`src/rtl/pf_io_dly_ctrl.sv`:
```
// Dynamic delay-line sequencer for PF_IO lanes: turns one-at-a-time tap requests into
// correctly spaced LOAD / MOVE / DIRECTION pulses and keeps a tap-count shadow per lane.
module pf_io_dly_ctrl #(
  parameter int  LANES    = 4,
  parameter int  TAP_W    = 7,
  parameter int  MAX_TAP  = 127,
  parameter int  LOAD_TAP = 1,
  parameter int  SETTLE   = 4,
  localparam int LANE_W   = (LANES > 1) ? $clog2(LANES) : 1
) (
  input  logic              CLK,
  input  logic              ARST_N,
  input  logic              REQ_VALID,
  output logic              REQ_READY,
  input  logic [LANE_W-1:0] REQ_LANE,
  input  logic [1:0]        REQ_OP,
  input  logic [TAP_W-1:0]  REQ_ARG,
  output logic              DONE,
  output logic [1:0]        STATUS,
  output logic [TAP_W-1:0]  TAP_VALUE,
  output logic [LANES-1:0]  TAP_KNOWN,
  output logic [LANES-1:0]  DELAY_LINE_LOAD,
  output logic [LANES-1:0]  DELAY_LINE_MOVE,
  output logic [LANES-1:0]  DELAY_LINE_DIRECTION,
  input  logic [LANES-1:0]  DELAY_LINE_OUT_OF_RANGE
);

  localparam int SET_W = $clog2(SETTLE + 1);

  localparam logic [1:0] OP_LOAD   = 2'b00;
  localparam logic [1:0] OP_INC    = 2'b01;
  localparam logic [1:0] OP_DEC    = 2'b10;
  localparam logic [1:0] OP_SET    = 2'b11;
  localparam logic [1:0] STS_OK    = 2'b00;
  localparam logic [1:0] STS_CLAMP = 2'b01;
  localparam logic [1:0] STS_OOR   = 2'b10;
  localparam logic [1:0] STS_UNK   = 2'b11;

  localparam logic [TAP_W-1:0] MAX_T    = TAP_W'(MAX_TAP);
  localparam logic [TAP_W-1:0] LOAD_T   = TAP_W'(LOAD_TAP);
  localparam logic [TAP_W-1:0] ONE_T    = TAP_W'(1);
  localparam logic [SET_W-1:0] SETTLE_C = SET_W'(SETTLE);
  localparam logic [SET_W-1:0] ONE_C    = SET_W'(1);

  typedef enum logic [2:0] {
    ST_IDLE   = 3'd0,
    ST_SETUP  = 3'd1,
    ST_LOAD   = 3'd2,
    ST_MOVE   = 3'd3,
    ST_SETTLE = 3'd4,
    ST_FIN    = 3'd5
  } state_e;

  state_e             state_q;
  logic               ready_q;
  logic               done_q;
  logic [1:0]         status_q;
  logic [1:0]         fin_status_q;
  logic [TAP_W-1:0]   tap_val_q;
  logic [LANES-1:0]   known_q;
  logic [LANES-1:0]   load_q;
  logic [LANES-1:0]   move_q;
  logic [LANES-1:0]   dir_q;
  logic [LANE_W-1:0]  lane_q;
  logic [1:0]         op_q;
  logic [TAP_W-1:0]   arg_q;
  logic [TAP_W-1:0]   rem_q;
  logic [SET_W-1:0]   cnt_q;
  logic               clamp_q;
  logic [TAP_W-1:0]   shadow_q [LANES];

  logic [TAP_W-1:0]   cur_tap_s;
  logic [TAP_W-1:0]   step_tap_s;
  logic               step_ok_s;
  logic               oor_s;
  logic               set_clamp_s;
  logic [TAP_W-1:0]   set_tgt_s;
  logic               set_up_s;
  logic [TAP_W-1:0]   set_dist_s;
  logic               fin_now_s;
  logic [1:0]         fin_status_s;

  // Step legality, SET target geometry and the single completion decision.
  always_comb begin
    cur_tap_s   = shadow_q[lane_q];
    oor_s       = DELAY_LINE_OUT_OF_RANGE[lane_q];
    if (dir_q[lane_q]) begin
      step_ok_s  = (cur_tap_s != MAX_T);
      step_tap_s = cur_tap_s + ONE_T;
    end else begin
      step_ok_s  = (cur_tap_s != '0);
      step_tap_s = cur_tap_s - ONE_T;
    end
    set_clamp_s = ({1'b0, arg_q} > {1'b0, MAX_T});
    set_tgt_s   = set_clamp_s ? MAX_T : arg_q;
    set_up_s    = (set_tgt_s > LOAD_T);
    set_dist_s  = set_up_s ? (set_tgt_s - LOAD_T) : (LOAD_T - set_tgt_s);

    fin_now_s    = 1'b0;
    fin_status_s = fin_status_q;
    if (state_q == ST_FIN) begin
      fin_now_s = 1'b1;
    end else if ((state_q == ST_MOVE) || ((state_q == ST_SETTLE) && (cnt_q == '0))) begin
      // OOR outranks a pending clamp; a blocked step ends the op with the remainder dropped.
      if ((state_q == ST_SETTLE) && oor_s) begin
        fin_now_s    = 1'b1;
        fin_status_s = STS_OOR;
      end else if ((rem_q != '0) && step_ok_s) begin
        fin_now_s    = 1'b0;
      end else begin
        fin_now_s    = 1'b1;
        fin_status_s = ((rem_q != '0) || clamp_q) ? STS_CLAMP : STS_OK;
      end
    end else begin
      fin_now_s = 1'b0;
    end
  end

  // Sequencer FSM with registered handshake, pulse and shadow state.
  always_ff @(posedge CLK or negedge ARST_N) begin
    if (!ARST_N) begin
      state_q      <= ST_IDLE;
      ready_q      <= 1'b1;
      done_q       <= 1'b0;
      status_q     <= STS_OK;
      fin_status_q <= STS_OK;
      tap_val_q    <= '0;
      known_q      <= '0;
      load_q       <= '0;
      move_q       <= '0;
      dir_q        <= '0;
      lane_q       <= '0;
      op_q         <= OP_LOAD;
      arg_q        <= '0;
      rem_q        <= '0;
      cnt_q        <= '0;
      clamp_q      <= 1'b0;
      for (int i = 0; i < LANES; i++) shadow_q[i] <= LOAD_T;
    end else begin
      load_q <= '0;
      move_q <= '0;
      done_q <= 1'b0;
      if (fin_now_s) begin
        ready_q   <= 1'b1;
        done_q    <= 1'b1;
        status_q  <= fin_status_s;
        tap_val_q <= cur_tap_s;
        dir_q     <= '0;
        state_q   <= ST_IDLE;
        if (fin_status_s == STS_OOR) known_q[lane_q] <= 1'b0;
      end else begin
        case (state_q)
          ST_IDLE: begin
            if (REQ_VALID) begin
              lane_q  <= REQ_LANE;
              op_q    <= REQ_OP;
              arg_q   <= REQ_ARG;
              clamp_q <= 1'b0;
              ready_q <= 1'b0;
              state_q <= ST_SETUP;
            end
          end
          ST_SETUP: begin
            case (op_q)
              OP_LOAD: begin
                rem_q   <= '0;
                state_q <= ST_LOAD;
              end
              OP_SET: begin
                dir_q[lane_q] <= set_up_s;
                rem_q         <= set_dist_s;
                clamp_q       <= set_clamp_s;
                state_q       <= ST_LOAD;
              end
              default: begin
                dir_q[lane_q] <= (op_q == OP_INC);
                rem_q         <= arg_q;
                if (!known_q[lane_q]) begin
                  fin_status_q <= STS_UNK;
                  state_q      <= ST_FIN;
                end else if (arg_q == '0) begin
                  fin_status_q <= STS_OK;
                  state_q      <= ST_FIN;
                end else begin
                  state_q      <= ST_MOVE;
                end
              end
            endcase
          end
          ST_LOAD: begin
            load_q[lane_q]   <= 1'b1;
            shadow_q[lane_q] <= LOAD_T;
            known_q[lane_q]  <= 1'b1;
            cnt_q            <= SETTLE_C;
            state_q          <= ST_SETTLE;
          end
          ST_MOVE, ST_SETTLE: begin
            if ((state_q == ST_SETTLE) && (cnt_q != '0)) begin
              cnt_q <= cnt_q - ONE_C;
            end else begin
              move_q[lane_q]   <= 1'b1;
              shadow_q[lane_q] <= step_tap_s;
              rem_q            <= rem_q - ONE_T;
              cnt_q            <= SETTLE_C;
              state_q          <= ST_SETTLE;
            end
          end
          default: state_q <= ST_IDLE;
        endcase
      end
    end
  end

  assign REQ_READY            = ready_q;
  assign DONE                 = done_q;
  assign STATUS               = status_q;
  assign TAP_VALUE            = tap_val_q;
  assign TAP_KNOWN            = known_q;
  assign DELAY_LINE_LOAD      = load_q;
  assign DELAY_LINE_MOVE      = move_q;
  assign DELAY_LINE_DIRECTION = dir_q;

endmodule

```
`config.mk`:
```
export PLATFORM = ihp-sg13g2
export DESIGN_NAME = pf_io_dly_ctrl
export DESIGN_NICKNAME = d
export VERILOG_FILES = /design/src/rtl/pf_io_dly_ctrl.sv
export SDC_FILE = /design/constraint.sdc
export NUM_CORES = 1
export LEC_CHECK = 0
export BUFFER_PORTS_ARGS = -buffer_cell sg13g2_buf_4
export CAP_MARGIN = 0
export CELL_PAD_IN_SITES_DETAIL_PLACEMENT = 1
export CELL_PAD_IN_SITES_GLOBAL_PLACEMENT = 1
export CORE_ASPECT_RATIO = 1.2
export CORE_UTILIZATION = 52
export DETAILED_ROUTE_END_ITERATION = 8
export HOLD_SLACK_MARGIN = 0.05
export PLACE_DENSITY = 0.95
export SETUP_SLACK_MARGIN = 0.3
export SYNTH_ARGS = -nofsm -noshare
export SYNTH_HDL_FRONTEND = slang
export SYNTH_SLANG_ARGS = --single-unit
```
`constraint.sdc`:
```
create_clock -name CLK -period 2.35 [get_ports CLK]
set_input_delay 0.5875 -clock CLK [delete_from_list [all_inputs] [get_ports CLK]]
set_output_delay 0.5875 -clock CLK [all_outputs]
set_load 0.02 [all_outputs]
```
# == Word-level counts from Yosys, hierarchy flattened ==
# Index checks and enable logic that the tools add are counted.
# totals
register_bits,82
in_bits,18
output_inout_bits,27
wordCells,152
# op_classes
n_addsub,6
order_cmp,5
eq_ne,17
mux,61
bitwise,9
n_reduce_logical,34
# ops
op,n
$pmux 28 s2,1
$mux 7,6
$mux 4,10
$bwmux 28,1
$mux 28,1
$pmux 7 s2,2
$and 24x24->24,1
$not 24->24,1
$mux 3,7
$sub 7x1->7 const B,3
$mux 1,15
$bmux 7 s2,1
$demux 7 s2,1
$reduce_bool 2->1,7
$reduce_bool 7->1,2
$mux 2,6
$pmux 3 s4,1
$reduce_and 2->1,5
$reduce_and 3->1,3
$bwmux 4,2
$ne 2x2->1 const B,4
$or 4x4->4,2
$pmux 4 s2,1
$reduce_and 4->1,2
other kinds (31),47

# == Longest topological paths before layout ==
# depth
depth_word,14
depth_mapped,11
depth_no_buf,6

# == Worst setup path before layout ==
# Ideal clock, no wire load.
# synth_timing
path_kind,input port to flip-flop
from,in DELAY_LINE_OUT_OF_RANGE[3]
to,reg shadow_q[4] (netlist bit)
setup_time_ns,0.117
t_arrival_ns,1.640
required_ns,2.233
path_slack_ns,0.592
path_stages,8
path_buffers,2
path_cell_list,mux4_1 or4_1 a21o_1 buf_1 nor2_2 a21o_1 buf_1 a21o_1
# synth_via
elab_chain_cells,8
# synth_lines
element,line_no,text
start: declaration,25,input logic [LANES-1:0] DELAY_LINE_OUT_OF_RANGE
$bmux 1 s2,86,oor_s = DELAY_LINE_OUT_OF_RANGE[lane_q];
$mux 1 (implied by the code),86,
$logic_and 1x1->1,105,if ((state_q == ST_SETTLE) && oor_s) begin
$mux 1,105,
$mux 1,103,end else if ((state_q == ST_MOVE) || ((state_q == ST_SETTLE) && (cnt_q == '0))) begin
$mux 1,101,if (state_q == ST_FIN) begin
$not 1->1 (no line),--,
$reduce_and 3->1 (no line),--,
end signal: indexed assignment,202,shadow_q[lane_q] <= step_tap_s;
end: declaration,70,logic [TAP_W-1:0] shadow_q [LANES];
# No other way between the ends. The select of a mux whose other input is x is not followed.
# A chain may end at the register's enable or synchronous reset.

# == Worst setup path after layout ==
# layout_timing
from,reg lane_q[0]
to,reg shadow_q[17] (netlist bit)
# layout_via
elab_chain_cells,13
elab_cells_between_ends,32
classes_between,2 x add/sub; 2 x order compare; 1 x eq/ne; 18 x mux; 4 x bitwise; 5 x reduce/logical
# layout_lines
element,line_no,text
start: declaration,64,logic [LANE_W-1:0] lane_q;
start signal: assignment,132,lane_q <= '0;
start signal: assignment,155,lane_q <= REQ_LANE;
"parallel branches: the longest is 13 deep, another holds $sub 7x1->7",--,
# Parallel ways; which one is timed is not known. The select of a mux whose other input is x is not followed.

==> results.yml <==
status:
  status: "complete, but fails checks"
  failed_checks: "max-fanout violations"
logic_synthesis:
  syn_nets: 465
  postSynthAreaPerCell_um2: 18.04
  ys_ff_latch: 80
  yosysUniqueCellTypes: 33
  synthCells: 447
  ys_warn_count: 1
  seq_area_frac_synth: 0.4861
  synthesis.area_um2: 8063
  ys.flop_type: "dfrbpq_1"
timing:
  fin_crit_sh: 0.8167
  grt_setup_unrepaired: "no"
  drv_fanout: 1
  setup_viol: 0
  period_minus_slack_ps: 1919
  finClkSkew_ps: 9.880
  fmax_ghz: 0.5210
  relSlewSlack: 0.8457
  tns_ps: 0
  finalMaxSlewViolations: 0
  hold_viol: 0
  worst_slew_pin_slew_ps: 386.8
setup_path:
  critical_path.endpoint_type: "register"
  timing.critical_path.arrival_ps: 2130
  cp.required_ps: 2560
  reg2reg_to: "shadow_q[17]$_DFFE_PN0P_"
  slowest_delay_ps: 310
  rrSetupSlack_ps: 430
  startpoint_type: "register"
  crit_top_cell: "a21o_1"
  timing_worst_setup_path_type: "reg2reg"
  path_cells: "buf_2 -> mux4_1 -> or4_1 -> a21o_1 -> nor2_2 -> buf_1 -> a21o_2 -> a21o_1"
  r2r_cells: 8
  crit_fanout: 8
  crit_family: "compound AO/OA/AOI/OAI gates"
  r2r_start: "lane_q[0]$_DFFE_PN0P_"
  critPathSlowestCell: "mux4_1"
  crit_buf_inv: 2
final_layout:
  nets: 544
  final_cell_mix: "dfrbpq_1 (79), buf_1 (49), buf_4 (46), a21o_1 (38), inv_1 (32)"
  final_common_cell: "dfrbpq_1"
  area.growth.synth_to_final_pct: 12.85
  multi_input_area_um2: 3576
  fillers: 947
  drive_gt1_frac: 0.1431
  n_antenna_cell: 0
  seqCellArea_um2: 3921
clock_tree:
  clk_latency_ps: 330
  ctsHtreeMaxLevel: 4
  holdBufCountCts: 0
  cts_tree: "done"
  numCtsBuffers: 17
  cts_buffer_depth: 2
  clkTransAtPathRegs_ps: 30
  cts_sinks: 80
  ctsRootBufferMaster: "buf_4"
floorplanning:
  core.rowCount: 35
  nWellTaps: 0
  core_um2: 14990
  start_util: 0.5380
  die_h_um: 171.4
  die_area_um2: 25480
  fp.dieW_um: 148.7
  ioPinCount: 45
global_route:
  antenna_found_initial: 0
  grt_pass1_vias: 3814
  grt_overflow_total: 0
  grt.total_usage: 0.09962
  grt_pass1_wl_um: 28060
  grt_max_degree: 17
min_path:
  hold_path_class: "reg2reg"
  hold_depth: 2
  hold_path.startpoint: "rem_q[6]$_DFFE_PN0P_"
  hold_end: "rem_q[6]$_DFFE_PN0P_"
routing:
  routed_via_density: 7.313
  ant_nets: 0
  drc_errors: 0
  initialDrtViolationCount: 415
  first_pass_iters: 5
  wl_per_cell_um: 34.39
  drt-total-wl_um: 18020
  num_vias: 3832
placement:
  numPortBuffers: 44
  place_congestion: 0.5121
  dpl.hpwl_um: 13740
power_and_ir_drop:
  leakagePower_nw: 368.1
  p_total_mw: 6.501
  powerDensity_nw_per_um2: 714.4
  irDropWorstVdd_mv: 6.731
flow_run:
  maxCapViolations: 0
## cell type report
class                           instances  area share
Clock buffer                           17     0.04307
Inverter                               32     0.01914
Multi-Input combinational cell        298      0.3930
Sequential cell                        80      0.4309
Timing Repair Buffer                   97      0.1139
## synthesized netlist by cell type (3+ instances only)
cell type,n,area [µm²]
a21o_1,39,495.3
or2_1,3,27.22
buf_4,5,72.58
nand3_1,19,172.4
nor2_2,5,54.43
o21ai_1,29,263.1
buf_1,26,188.7
dfrbpq_1,80,3919
nor2_1,19,137.9
a21oi_1,21,190.5
buf_8,3,70.76
or3_1,6,76.20
mux4_1,10,381.0
and2_1,15,136.1
nand2_1,20,145.2
xnor2_1,3,43.55
a22oi_1,3,32.55
xor2_1,3,43.55
nand3b_1,5,63.50
nor4_1,3,32.66
mux2_1,26,471.7
a221oi_1,27,391.9
nand2b_1,15,136.1
nand4_1,5,54.43
inv_1,32,174.2
nor3_1,7,63.50
nor2b_1,9,81.65
## power breakdown
part | total [mW] | switching [mW] | internal, mW
Sequential | 3.07 | 0.378 | 2.69
Combinational | 2.57 | 1.38 | 1.19
Clock | 0.859 | 0.347 | 0.512
Total | 6.50 | 2.11 | 4.39
## tightest hold or removal path: cells and delay by family, from the launching register on
| kind | cells | cell delay [ps] |
|---|---|---|
| flops | 1 | 180 |
| compound gates | 2 | 90 |
## registers in the layout (all words and copies together) (netlist names), 3 cells and up
signal and cells:
DELAY_LINE_LOAD 4, DELAY_LINE_MOVE 4, TAP_VALUE 7, rem_q 7, cnt_q 3, DELAY_LINE_DIRECTION 4
shadow_q 28, state_q 3, arg_q 7, TAP_KNOWN 4
## worst max-delay path by stage
| stage | end | startpoint | slack (ps) | depth (start not counted) |
|---|---|---|---|---|
| after floorplan | shadow_q[4]$_DFFE_PN0P_ | DELAY_LINE_OUT_OF_RANGE[3] | 590 | 8 |
| after global routing | shadow_q[19]$_DFFE_PN0P_ | lane_q[0]$_DFFE_PN0P_ | 310 | 8 |
| after CTS | shadow_q[17]$_DFFE_PN0P_ | lane_q[0]$_DFFE_PN0P_ | 320 | 8 |
| after detailed placement | shadow_q[15]$_DFFE_PN0P_ | lane_q[0]$_DFFE_PN0P_ | 260 | 8 |
| final | shadow_q[17]$_DFFE_PN0P_ | lane_q[0]$_DFFE_PN0P_ | 430 | 8 |
| after global placement | shadow_q[11]$_DFFE_PN0P_ | DELAY_LINE_OUT_OF_RANGE[3] | 390 | 8 |
## cells by family after synthesis
kind of cell	synth area share
XOR/XNOR	0.01080
multiplexers	0.1058
AND/OR/NAND/NOR	0.1564
AO/OA/AOI/OAI	0.1703
flip-flops	0.4861
buffers and inverters	0.07066
## through the flow
| step | worst slack [ps] | util | instance area [µm²] | hold WS (ps) | std cells |
|---|---|---|---|---|---|
| final | 430.8 | 0.6071 | 9099 | 312.7 | 524 |
| after global routing | 312.2 | 0.6071 | 9099 | 336.7 | 524 |
| after CTS | 315.9 | 0.6030 | 9038 | 310.6 | 517 |
| after detailed placement | 257.2 | 0.5768 | 8644 | 299.9 | 500 |
| after global placement | 389.0 | 0.5768 | 8644 | 284.9 | 500 |
| after floorplan | 592.4 | - | 8063 | 269.5 | 447 |
## metal layers
metal / vias up / wire length, µm / track usage
Metal4: 2 / 1299 / 0.006153
Metal3: 160 / 6450 / 0.1242
Metal2: 1845 / 10240 / 0.2885
Metal1: 1825 / - / -
Metal5: - / 26 / 0
## timing repair
item                       4_1_cts  5_1_grt
setup buffers                    0        7
pin swaps                        0        2
setup endpoints to repair       18       35
gates resized for setup          1        4
Note: power is estimated with default switching activity, not from simulation.
